## src/rtl/demux1_to_2_ctrl.sv

```systemverilog
// Dispatch controller for a 1-to-2 demux: steers a valid/ready word stream into two 1-deep lane registers.
// Optional per-lane saturating dispatch counters are built when DEMUX_CTRL_STATS_EN is defined.
module demux1_to_2_ctrl #(
  parameter int N     = 10,
  parameter int CNT_W = 16
) (
  input  logic             clk,
  input  logic             rst,
  input  logic             in_valid,
  output logic             in_ready,
  input  logic [N-1:0]     in_data,
  input  logic             in_force,
  input  logic             in_lane,
  output logic             lane_sel,
  output logic             out0_valid,
  input  logic             out0_ready,
  output logic [N-1:0]     out0_data,
  output logic             out1_valid,
  input  logic             out1_ready,
  output logic [N-1:0]     out1_data,
  output logic [CNT_W-1:0] cnt0,
  output logic [CNT_W-1:0] cnt1
);

  typedef enum logic {PREF0 = 1'b0, PREF1 = 1'b1} rr_e;

  rr_e          rr_q, rr_d;
  logic         out0_valid_q, out0_valid_d;
  logic         out1_valid_q, out1_valid_d;
  logic [N-1:0] out0_data_q, out0_data_d;
  logic [N-1:0] out1_data_q, out1_data_d;

  logic free0, free1, rr_bit, free_rr, accept, load0, load1;

  // NOTE: every signal written here gets a value on every path first, so no latches are inferred.
  always_comb begin
    free0        = !out0_valid_q | out0_ready;
    free1        = !out1_valid_q | out1_ready;
    rr_bit       = (rr_q == PREF1);
    free_rr      = rr_bit ? free1 : free0;
    // in_ready never looks at in_valid, so a source may wait on it without a loop.
    in_ready     = in_force ? (in_lane ? free1 : free0) : (free0 | free1);
    lane_sel     = in_force ? in_lane : (free_rr ? rr_bit : ~rr_bit);
    accept       = in_valid & in_ready;
    load0        = accept & ~lane_sel;
    load1        = accept &  lane_sel;
    rr_d         = accept ? rr_e'(~lane_sel) : rr_q;
    out0_valid_d = load0 | (out0_valid_q & ~out0_ready);
    out1_valid_d = load1 | (out1_valid_q & ~out1_ready);
    out0_data_d  = load0 ? in_data : out0_data_q;
    out1_data_d  = load1 ? in_data : out1_data_q;
  end

  // NOTE: state registers use non-blocking assignments so all flops update together at the edge.
  always_ff @(posedge clk or posedge rst) begin
    if (rst) begin
      rr_q         <= PREF0;
      out0_valid_q <= 1'b0;
      out1_valid_q <= 1'b0;
      out0_data_q  <= '0;
      out1_data_q  <= '0;
    end else begin
      rr_q         <= rr_d;
      out0_valid_q <= out0_valid_d;
      out1_valid_q <= out1_valid_d;
      out0_data_q  <= out0_data_d;
      out1_data_q  <= out1_data_d;
    end
  end

  assign out0_valid = out0_valid_q;
  assign out1_valid = out1_valid_q;
  assign out0_data  = out0_data_q;
  assign out1_data  = out1_data_q;

`ifdef DEMUX_CTRL_STATS_EN
  logic [CNT_W-1:0] cnt0_q, cnt0_d, cnt1_q, cnt1_d;

  // Counters stick at all-ones rather than wrapping.
  always_comb begin
    cnt0_d = (load0 && (cnt0_q != '1)) ? cnt0_q + CNT_W'(1) : cnt0_q;
    cnt1_d = (load1 && (cnt1_q != '1)) ? cnt1_q + CNT_W'(1) : cnt1_q;
  end

  always_ff @(posedge clk or posedge rst) begin
    if (rst) begin
      cnt0_q <= '0;
      cnt1_q <= '0;
    end else begin
      cnt0_q <= cnt0_d;
      cnt1_q <= cnt1_d;
    end
  end

  assign cnt0 = cnt0_q;
  assign cnt1 = cnt1_q;
`else
  assign cnt0 = '0;
  assign cnt1 = '0;
`endif

endmodule
```

## config.mk

```make
export PLATFORM = asap7
export DESIGN_NAME = demux1_to_2_ctrl
export DESIGN_NICKNAME = d
export VERILOG_FILES = /design/src/rtl/demux1_to_2_ctrl.sv
export SDC_FILE = /design/constraint.sdc
export NUM_CORES = 1
export LEC_CHECK = 0
export BUFFER_PORTS_ARGS = -buffer_cell BUFx3_ASAP7_75t_R
export CAP_MARGIN = 0
export CORE_MARGIN = 2
export CORE_UTILIZATION = 51
export CORNER = TC
export DETAILED_ROUTE_END_ITERATION = 10
export PLACE_DENSITY_LB_ADDON = 0.12
export SLEW_MARGIN = 20
export SYNTH_ARGS = -nofsm -noshare
export SYNTH_HDL_FRONTEND = slang
export SYNTH_SLANG_ARGS = --single-unit
```

## constraint.sdc

```tcl
# times in ps, capacitances in fF
create_clock -name clk -period 775 [get_ports clk]
set_input_delay 77.5 -clock clk [delete_from_list [all_inputs] [get_ports clk]]
set_output_delay 77.5 -clock clk [all_outputs]
set_load 0.5 [all_outputs]
```

==> results.py, run 1 <==
metrics = {
    "clock_tree": {
        "htreeDepth": 1,
        "cts_tree": "built",
        "clk_latency_ps": 48,
        "cts_buffers": 3,
        "cts_root_buf": "BUFx2",
        "path_clk_slew_ps": 40,
        "postCtsSetupBuffers": 0,
        "clockBufferDepth": 2,
        "holdBufCountCts": 0,
        "cts_resized": 0,
        "cts_num_sinks": 23,
    },
    "synth": {
        "yosysWarnings": 1,
        "synth_cells": 148,
        "synth.distinct_cells": 22,
        "syn_area_sq_um": 18.69,
        "synth_seq_cells": 23,
        "syn_avg_cell_area_sq_um": 0.1263,
        "ys_seq_area_share_pct": 46.65,
    },
    "die": {
        "die_height_microns": 10.05,
        "rows": 21,
        "die_w_microns": 10.05,
        "initial_core_util_pct": 55.00,
        "io_pins": 73,
        "die_area_sq_um": 101.1,
        "core_sq_um": 33.99,
    },
    "worst_setup_path": {
        "worstSetupPathType": "reg -> out",
        "crit_top_cell": "NOR2x1",
        "cp_slowest_cell": "DFFASRHQNx1",
        "cp.depth": 4,
        "crit_fanout": 4,
        "cp-startpoint": "out0_valid",
        "cp.arrival_ps": 236,
        "rrSetupSlack_ps": 470,
        "critPathTopFamily": "flip-flops",
        "r2r-end": "out0_data[7]",
        "cp-end-kind": "output pin",
        "critPathRequiredTime_ps": 698,
        "r2r_cells": 5,
        "cp_num_buf_inv": 1,
        "endpoint": "in_ready",
        "start_kind": "flip-flop",
        "reg2reg_from": "out0_valid",
        "slowest_delay_ps": 79,
        "path_cells": "NOR2x1 > OA211x2 > NOR2x1 > BUFx3",
    },
    "sta": {
        "tns_ps": 0,
        "finalCritPeriodShare_pct": 40.45,
        "rsz0062_at_grt": "no",
        "slew_headroom_pct": 38.96,
        "fmax_mhz": 3190,
        "fin_ws_ps": 461.5,
        "hold_violations": 0,
        "setup_viol": 0,
        "tightest_slew_ps": 195.3,
        "skew_ps": 2.974,
        "period_minus_slack_ps": 313.5,
        "drv_slew": 0,
    },
    "cells_and_area": {
        "drive_above_1_share_pct": 33.97,
        "stdcell_area_sq_um": 23.33,
        "antenna_cells": 0,
        "nets": 227,
        "area_growth_pct": 24.80,
        "final_cells": 251,
        "final_cell_mix": "40 x BUFx3, 32 x TIELOx1, 27 x INVx1",
        "fillerInstances": 196,
        "final_common_cell": "BUFx3",
    },
    "placement": {
        "dpl_cell_area_sq_um": 23.02,
        "place_ws_ps": 458.5,
        "io_buffers": 40,
        "place_inst": 247,
        "dpl.hpwl_microns": 348.4,
        "gp_congestion": 0.5292,
    },
    "global_routing": {
        "globalRouteOverflowTotal": 0,
        "grt_pass1_vias": 1221,
        "grt_pass1_wl_microns": 654,
        "track_usage_pct": 5.033,
        "grt_max_degree": 24,
    },
    "routing": {
        "vias_per_cell": 5.171,
        "via_count": 1298,
        "wire_per_inst_microns": 1.689,
        "first_pass_iters": 2,
        "routed_wl_microns": 424,
        "drt_iter0_markers": 23,
        "ant_nets": 0,
        "post-route-drc-count": 0,
    },
    "status": {
        "status": "finished clean",
    },
    "pwr": {
        "ir_drop_uv": 1192,
        "p_leak_nw": 14.63,
        "pwr_density_cell_nw_per_um2": 5001,
        "power_uw": 116.7,
    },
    "worst_hold_path": {
        "hp-class": "in -> reg",
    },
    "run": {
        "cap_viol_max_count": 0,
    },
}
==> cell usage after synthesis <==
| library cell | count | area share, % |
|---|---|---|
| OA21x2 | 20 | 11 |
| OR2x2 | 1 | 0.47 |
| AO211x2 | 1 | 1.2 |
| AND2x4 | 1 | 0.78 |
| TIELOx1 | 1 | 0.23 |
| OA211x2 | 1 | 0.62 |
| AO31x2 | 1 | 1.2 |
| NOR2x1 | 3 | 1.4 |
| TIEHIx1 | 1 | 0.23 |
| BUFx3 | 1 | 0.47 |
| OR4x1 | 1 | 0.55 |
| AO21x1 | 2 | 0.94 |
| INVx2 | 1 | 0.31 |
| OAI21x1 | 1 | 0.62 |
| BUFx2 | 34 | 13 |
| AOI21x1 | 1 | 0.62 |
| INVx1 | 27 | 6.3 |
| BUFx6f | 1 | 0.78 |
| AND3x1 | 2 | 0.94 |
| NAND2x1 | 23 | 11 |
| OR4x2 | 1 | 0.62 |
| DFFASRHQNx1 | 23 | 47 |
==> worst min-delay path by stage <==
stage / start / endpoint / slack, ps / depth (start not counted)
2_1_floorplan: out0_valid / out0_valid / 62 / 1
3_3_place_gp: out0_valid / out0_valid / 66 / 1
3_5_place_dp: out0_valid / out0_valid / 66 / 1
4_1_cts: out0_ready / out0_valid / 30 / 2
5_1_grt: out0_ready / out0_valid / 29 / 2
6_report: out0_ready / out0_valid / 32 / 2
==> layout make-up <==
cell class | instances | area, sq um | area share [%]
flip-flops and latches | 23 | 8.719 | 37.38
multi-input cells | 59 | 5.934 | 25.44
repair buffers | 40 | 3.499 | 15.00
tie cells | 55 | 2.406 | 10.31
inverters | 28 | 1.239 | 5.313
well taps | 42 | 1.225 | 5.250
clock buffers | 3 | 0.2187 | 0.9375
clock inverters | 1 | 0.08748 | 0.3750
==> power breakdown <==
part | leakage [nW] | total [mW] | switching (mW) | internal, mW
registers | 4.31 | 0.0540 | 0.00767 | 0.0463
logic | 10.0 | 0.0467 | 0.0187 | 0.0280
clock network | 0.307 | 0.0159 | 0.0112 | 0.00467
==> cells by family after synthesis <==
family	synth area share, %
other cells	0.4680
flops	46.65
compound gates	16.22
simple gates	15.52
buf+inv	21.14
==> per-layer routing <==
layer	up-vias	global-route usage [%]	wire (microns)
M7	-	0	0
M6	0	0	0
M5	0	2.749	42
M4	41	3.401	51
M3	105	9.341	184
M2	672	9.442	145
M1	480	-	-
==> state kept, by name, indices dropped and copies added, names as in the netlist <==
| register | flops |
|---|---|
| out1_data | 10 |
| out1_valid | 1 |
| out0_valid | 1 |
| rr_bit | 1 |
| out0_data | 10 |
==> through the flow <==
stage	hold slack (ps)	utilization [%]
finish	32.03	68.64
global route	28.63	68.64
global placement	65.64	67.74
detailed placement	65.74	67.74
CTS	30.23	68.64
floorplan	62.47	-
(Power assumes the default switching activity.)
==> inputs of run 2 (changes only) <==
--- a/config.mk
+++ b/config.mk
@@ -8,7 +8,7 @@
 export BUFFER_PORTS_ARGS = -buffer_cell BUFx3_ASAP7_75t_R
 export CAP_MARGIN = 0
 export CORE_MARGIN = 2
-export CORE_UTILIZATION = 51
+export CORE_UTILIZATION = 47
 export CORNER = TC
 export DETAILED_ROUTE_END_ITERATION = 10
 export PLACE_DENSITY_LB_ADDON = 0.12
==> constraint.sdc (replaced) <==
# times in ps, capacitances in fF
create_clock -name clk -period 300 [get_ports clk]
set_input_delay 30 -clock clk [delete_from_list [all_inputs] [get_ports clk]]
set_output_delay 30 -clock clk [all_outputs]
set_load 0.5 [all_outputs]
==> run 2 against run 1 <==
  * First-iteration DRC count rose by 39%
  * Sequential power rose to 2.6 times the previous value
  * Non-clock buffer count grew 14
  * Final cell count is 6.4% higher
  * Combinational power increased to 2.7 times the previous value
  * Design area up 5.2%
  * Global-route usage fell by 0.12 points
==> results.py, run 2 (synthesis gave the netlist of run 1 again) <==
metrics = {
    "status": {
        "status": "finished clean",
    },
    "worst_setup_path": {
        "rrSetupSlack_ps": 11,
        "crit_fanout": 22,
        "worstSetupPathType": "reg -> reg",
        "cp-end-kind": "flip-flop",
        "endpoint": "out0_data[7]",
        "critPathRequiredTime_ps": 334,
        "r2r-end": "out0_data[7]",
        "r2r_cells": 5,
        "cp-startpoint": "out0_valid",
        "start_kind": "flip-flop",
        "reg2reg_from": "out0_valid",
        "cp.arrival_ps": 323,
    },
    "clock_tree": {
        "cts_tree": "built",
        "path_clk_slew_ps": 38,
        "cts_buffers": 3,
        "clk_latency_ps": 48,
        "cts_num_sinks": 23,
        "htreeDepth": 1,
        "cts_root_buf": "BUFx2",
        "clockBufferDepth": 2,
    },
    "pwr": {
        "switching_share_pct": 30.53,
        "p_int_uw": 219.5,
        "p_seq_share_pct": 44.0,
        "clkPwrFrac_pct": 16.5,
        "power.switching_uw": 96.45,
        "p_leak_nw": 15.83,
        "ir_drop_uv": 4388,
        "combPwrFrac_pct": 39.5,
        "power_uw": 315.9,
        "pwr_density_cell_nw_per_um2": 12880,
    },
    "sta": {
        "slew_headroom_pct": 40.30,
        "fmax_mhz": 3458,
        "tightest_slew_ps": 191.0,
        "rsz0062_at_grt": "no",
        "finalCritPeriodShare_pct": 96.41,
        "skew_ps": 3.415,
        "drv_slew": 0,
        "whs_ps": 2.604,
        "tns_ps": 0,
        "hold_violations": 0,
        "setup_viol": 0,
        "period_minus_slack_ps": 289.2,
    },
    "global_routing": {
        "use_m4_pct": 3.455,
        "busiest_layer": "M2",
        "grt_pass1_vias": 1315,
        "m3_usage_pct": 7.895,
        "grt_use_m2_pct": 10.02,
        "globalRouteOverflowTotal": 0,
        "grt_max_degree": 24,
        "track_usage_pct": 4.916,
        "grt_pass1_wl_microns": 683,
    },
    "placement": {
        "gp_congestion": 0.5182,
        "dpl.hpwl_microns": 346.4,
        "io_buffers": 40,
    },
    "cells_and_area": {
        "final_cell_mix": "41 x BUFx3, 32 x TIELOx1, 27 x INVx1",
        "final_common_cell": "BUFx3",
        "drive_above_1_share_pct": 38.12,
        "nets": 241,
        "antenna_cells": 0,
        "area_growth_pct": 31.28,
    },
    "routing": {
        "routed_wl_microns": 433,
        "post-route-drc-count": 0,
        "via_count": 1315,
        "wire_per_inst_microns": 1.622,
        "ant_nets": 0,
        "first_pass_iters": 2,
        "vias_per_cell": 4.925,
        "drt_iter0_markers": 32,
    },
    "worst_hold_path": {
        "whs_path_depth": 3,
        "hp-class": "in -> reg",
    },
    "die": {
        "initial_core_util_pct": 50.67,
        "rows": 22,
        "die_height_microns": 10.31,
        "core_sq_um": 36.89,
        "die_w_microns": 10.31,
        "die_area_sq_um": 106.2,
        "io_pins": 73,
    },
    "run": {
        "cap_viol_max_count": 0,
    },
}
-- run 2: metrics by stage --
step / utilization [%] / cell area [sq um] / std cells / setup slack [ps]
3_3_place_gp: 62.81 / 23.17 / 250 / 24.12
6_report: 66.52 / 24.54 / 267 / 10.78
4_1_cts: 66.52 / 24.54 / 267 / 13.27
5_1_grt: 66.52 / 24.54 / 267 / 2.617
2_1_floorplan: - / 21.01 / 201 / 32.66
3_5_place_dp: 62.81 / 23.17 / 250 / 19.02
-- run 2: worst max-delay path, cell delays in order, from the launching register on --
cell and delay [ps]:
DFFASRHQNx1 69, NOR2x1 25, OA211x2 41, OR4x2 85, NAND2x1 25, OA21x2 25
-- run 2: what timing repair did --
action	in CTS	in global routing
resized for setup	0	0
hold endpoints to repair	22	0
hold buffers	13	0
setup buffers	0	0
-- run 2: power by group through the flow --
| stage | logic (mW) | registers [mW] | clock network, mW |
|---|---|---|---|
| 5_1_grt | 0.133 | 0.141 | 0.0556 |
| 4_1_cts | 0.127 | 0.139 | 0.0536 |
| 3_3_place_gp | 0.122 | 0.142 | 0 |
| 2_1_floorplan | 0.0793 | 0.140 | 0 |
| 6_report | 0.125 | 0.139 | 0.0521 |
| 3_5_place_dp | 0.123 | 0.142 | 0 |
-- run 2: layout make-up --
cell class,instances,area (sq um)
multi-input combinational,59,5.934
inverter,28,1.239
sequential,23,8.719
tie,55,2.406
tap,44,1.283
clock buffer,4,0.4228
fill,207,12.35
timing repair buffer,54,4.534
-- run 2: how the worst min path moves through the flow --
stage | from | end | slack (ps)
floorplan | out0_ready | out0_valid | 27
global placement | out0_ready | out0_valid | 45
detailed placement | out0_ready | out0_valid | 45
CTS | out1_ready | out1_valid | 1
global route | out1_ready | out1_valid | 0.05
finish | out1_ready | out1_valid | 3
-- run 2: layer usage --
metal | share of wire (%) | routed length [microns] | vias up
M7 | 0 | 0 | -
M6 | 0 | 0 | 0
M5 | 9.5 | 41 | 2
M4 | 13 | 58 | 32
M3 | 39 | 170 | 90
M2 | 38 | 164 | 683
M1 | - | - | 508
==> inputs of run 3 (changes only) <==
--- a/config.mk
+++ b/config.mk
@@ -11,7 +11,7 @@
 export CORE_UTILIZATION = 47
 export CORNER = TC
 export DETAILED_ROUTE_END_ITERATION = 10
-export PLACE_DENSITY_LB_ADDON = 0.12
+export PLACE_DENSITY = 0.81
 export SLEW_MARGIN = 20
 export SYNTH_ARGS = -nofsm -noshare
 export SYNTH_HDL_FRONTEND = slang
==> run 3 against run 2 <==
  * Non-clock buffer count fell by 1
  * Clock power fell by 24%
  * Global-route usage fell by 0.26 points
  * Combinational power barely moved
  * Via count fell by 2.0%
  * Worst hold slack got worse by 0.82 ps
  * Register-to-register slack barely moved
  * Maximum frequency rose by 0.26%
  * Critical path depth did not move
  * First-iteration DRC count fell by 47%
  * Sequential share of layout area rose by 0.30 points
  * Design area fell by 0.83%
==> results.py, run 3 (synthesis gave the netlist of run 1 again) <==
metrics = {
    "status": {
        "status": "finished clean",
    },
    "die": {
        "io_pins": 73,
        "core_sq_um": 36.89,
        "die_w_microns": 10.31,
        "initial_core_util_pct": 50.67,
        "rows": 22,
        "die_height_microns": 10.31,
        "die_area_sq_um": 106.2,
    },
    "worst_hold_path": {
        "hp-class": "in -> reg",
    },
    "clock_tree": {
        "cts_num_sinks": 23,
        "path_clk_slew_ps": 37,
        "cts_tree": "built",
        "cts_buffers": 3,
        "clk_latency_ps": 47,
        "cts_root_buf": "BUFx2",
        "clockBufferDepth": 2,
        "postCtsSetupBuffers": 0,
        "htreeDepth": 1,
    },
    "sta": {
        "tns_ps": 0,
        "finalCritPeriodShare_pct": 96.16,
        "slew_headroom_pct": 42.06,
        "hold_violations": 0,
        "fin_ws_ps": 11.52,
        "tightest_slew_ps": 185.4,
        "whs_ps": 1.780,
        "rsz0062_at_grt": "no",
        "setup_viol": 0,
        "fmax_mhz": 3466,
        "period_minus_slack_ps": 288.5,
        "drv_slew": 0,
        "skew_ps": 3.667,
    },
    "worst_setup_path": {
        "worstSetupPathType": "reg -> reg",
        "critPathRequiredTime_ps": 332,
        "cp.arrival_ps": 320,
        "crit_fanout": 22,
        "cp-end-kind": "flip-flop",
        "start_kind": "flip-flop",
    },
    "global_routing": {
        "globalRouteOverflowTotal": 0,
        "track_usage_pct": 4.657,
        "grt_pass1_wl_microns": 639,
        "grt_pass1_vias": 1280,
        "grt_max_degree": 24,
    },
    "pwr": {
        "ir_drop_uv": 3421,
        "p_seq_share_pct": 46.0,
        "power.switching_uw": 93.99,
        "pwr_density_cell_nw_per_um2": 12440,
        "clkPwrFrac_pct": 13.1,
        "p_int_uw": 208.7,
        "switching_share_pct": 31.05,
        "combPwrFrac_pct": 40.9,
        "p_leak_nw": 15.52,
    },
    "cells_and_area": {
        "area_growth_pct": 30.18,
        "antenna_cells": 0,
        "final_cell_mix": "41 x BUFx3, 32 x TIELOx1, 27 x INVx1",
        "fillerInstances": 225,
        "drive_above_1_share_pct": 37.84,
        "nets": 240,
        "final_common_cell": "BUFx3",
    },
    "routing": {
        "ant_nets": 0,
        "via_count": 1289,
        "post-route-drc-count": 0,
        "drt_iter0_markers": 17,
        "wire_per_inst_microns": 1.523,
        "first_pass_iters": 2,
        "routed_wl_microns": 405,
        "vias_per_cell": 4.846,
    },
    "placement": {
        "gp_congestion": 0.4876,
        "dpl.hpwl_microns": 335.4,
        "io_buffers": 40,
        "place_ws_ps": 18.94,
    },
    "run": {
        "cap_viol_max_count": 0,
    },
}
run 3: cell types whose count changed in the layout (fill, tap and decap cells not counted):
cell    before  now
BUFx10       1    0
run 3: stage by stage:
| step | cells | cell area (sq um) | util (%) | total power, mW |
|---|---|---|---|---|
| after floorplan | 201 | 21.01 | - | 0.2195 |
| after global placement | 250 | 23.17 | 62.81 | 0.2634 |
| after detailed placement | 250 | 23.17 | 62.81 | 0.2647 |
| after CTS | 266 | 24.33 | 65.97 | 0.3053 |
| after global routing | 266 | 24.33 | 65.97 | 0.3154 |
| final | 266 | 24.33 | 65.97 | 0.3028 |
run 3: final cells by class:
cell class	instances	area [sq um]	share of cell area, %
inverter	28	1.239	5.093
multi-input combinational	59	5.934	24.39
clock buffer	4	0.2916	1.198
tie	55	2.406	9.886
tap	44	1.283	5.273
timing repair buffer	53	4.461	18.33
sequential	23	8.719	35.83
run 3: repair_timing:
action                    CTS  global route
hold buffers               12             0
gates resized for setup     0             0
hold endpoints to repair   22             0
run 3: per-layer routing:
layer / vias up / routed length, microns / track usage, %
M7: - / 0 / 0
M6: 0 / 0 / 0
M5: 0 / 33 / 2.366
M4: 46 / 36 / 2.377
M3: 93 / 198 / 9.656
M2: 644 / 136 / 8.312
M1: 506 / - / -
run 3: power by group through the flow:
stage	Clock [mW]	Combinational (mW)	Sequential (mW)
after floorplan	0	0.0793	0.140
after global placement	0	0.121	0.142
after detailed placement	0	0.123	0.142
after CTS	0.0402	0.126	0.139
after global routing	0.0417	0.133	0.141
final	0.0396	0.124	0.139
run 3: critical path: stages (launching register included):
cell and delay, ps:
DFFASRHQNx1 68, NOR2x1 24, OA211x2 41, OR4x2 86
NAND2x1 26, OA21x2 25
run 3: worst paths after layout:
kind	cells after the start	slack, ps	start	end
min in group asynchronous	2	22	rst	out1_data[3]
max in group asynchronous	2	246	rst	out1_valid
setup / recovery	5	12	out0_valid	out0_data[2]
hold / removal	3	2	out0_ready	out0_valid
setup reg to reg	5	12	out0_valid	out0_data[2]
hold reg to reg	2	68	out0_data[8]	out0_data[8]
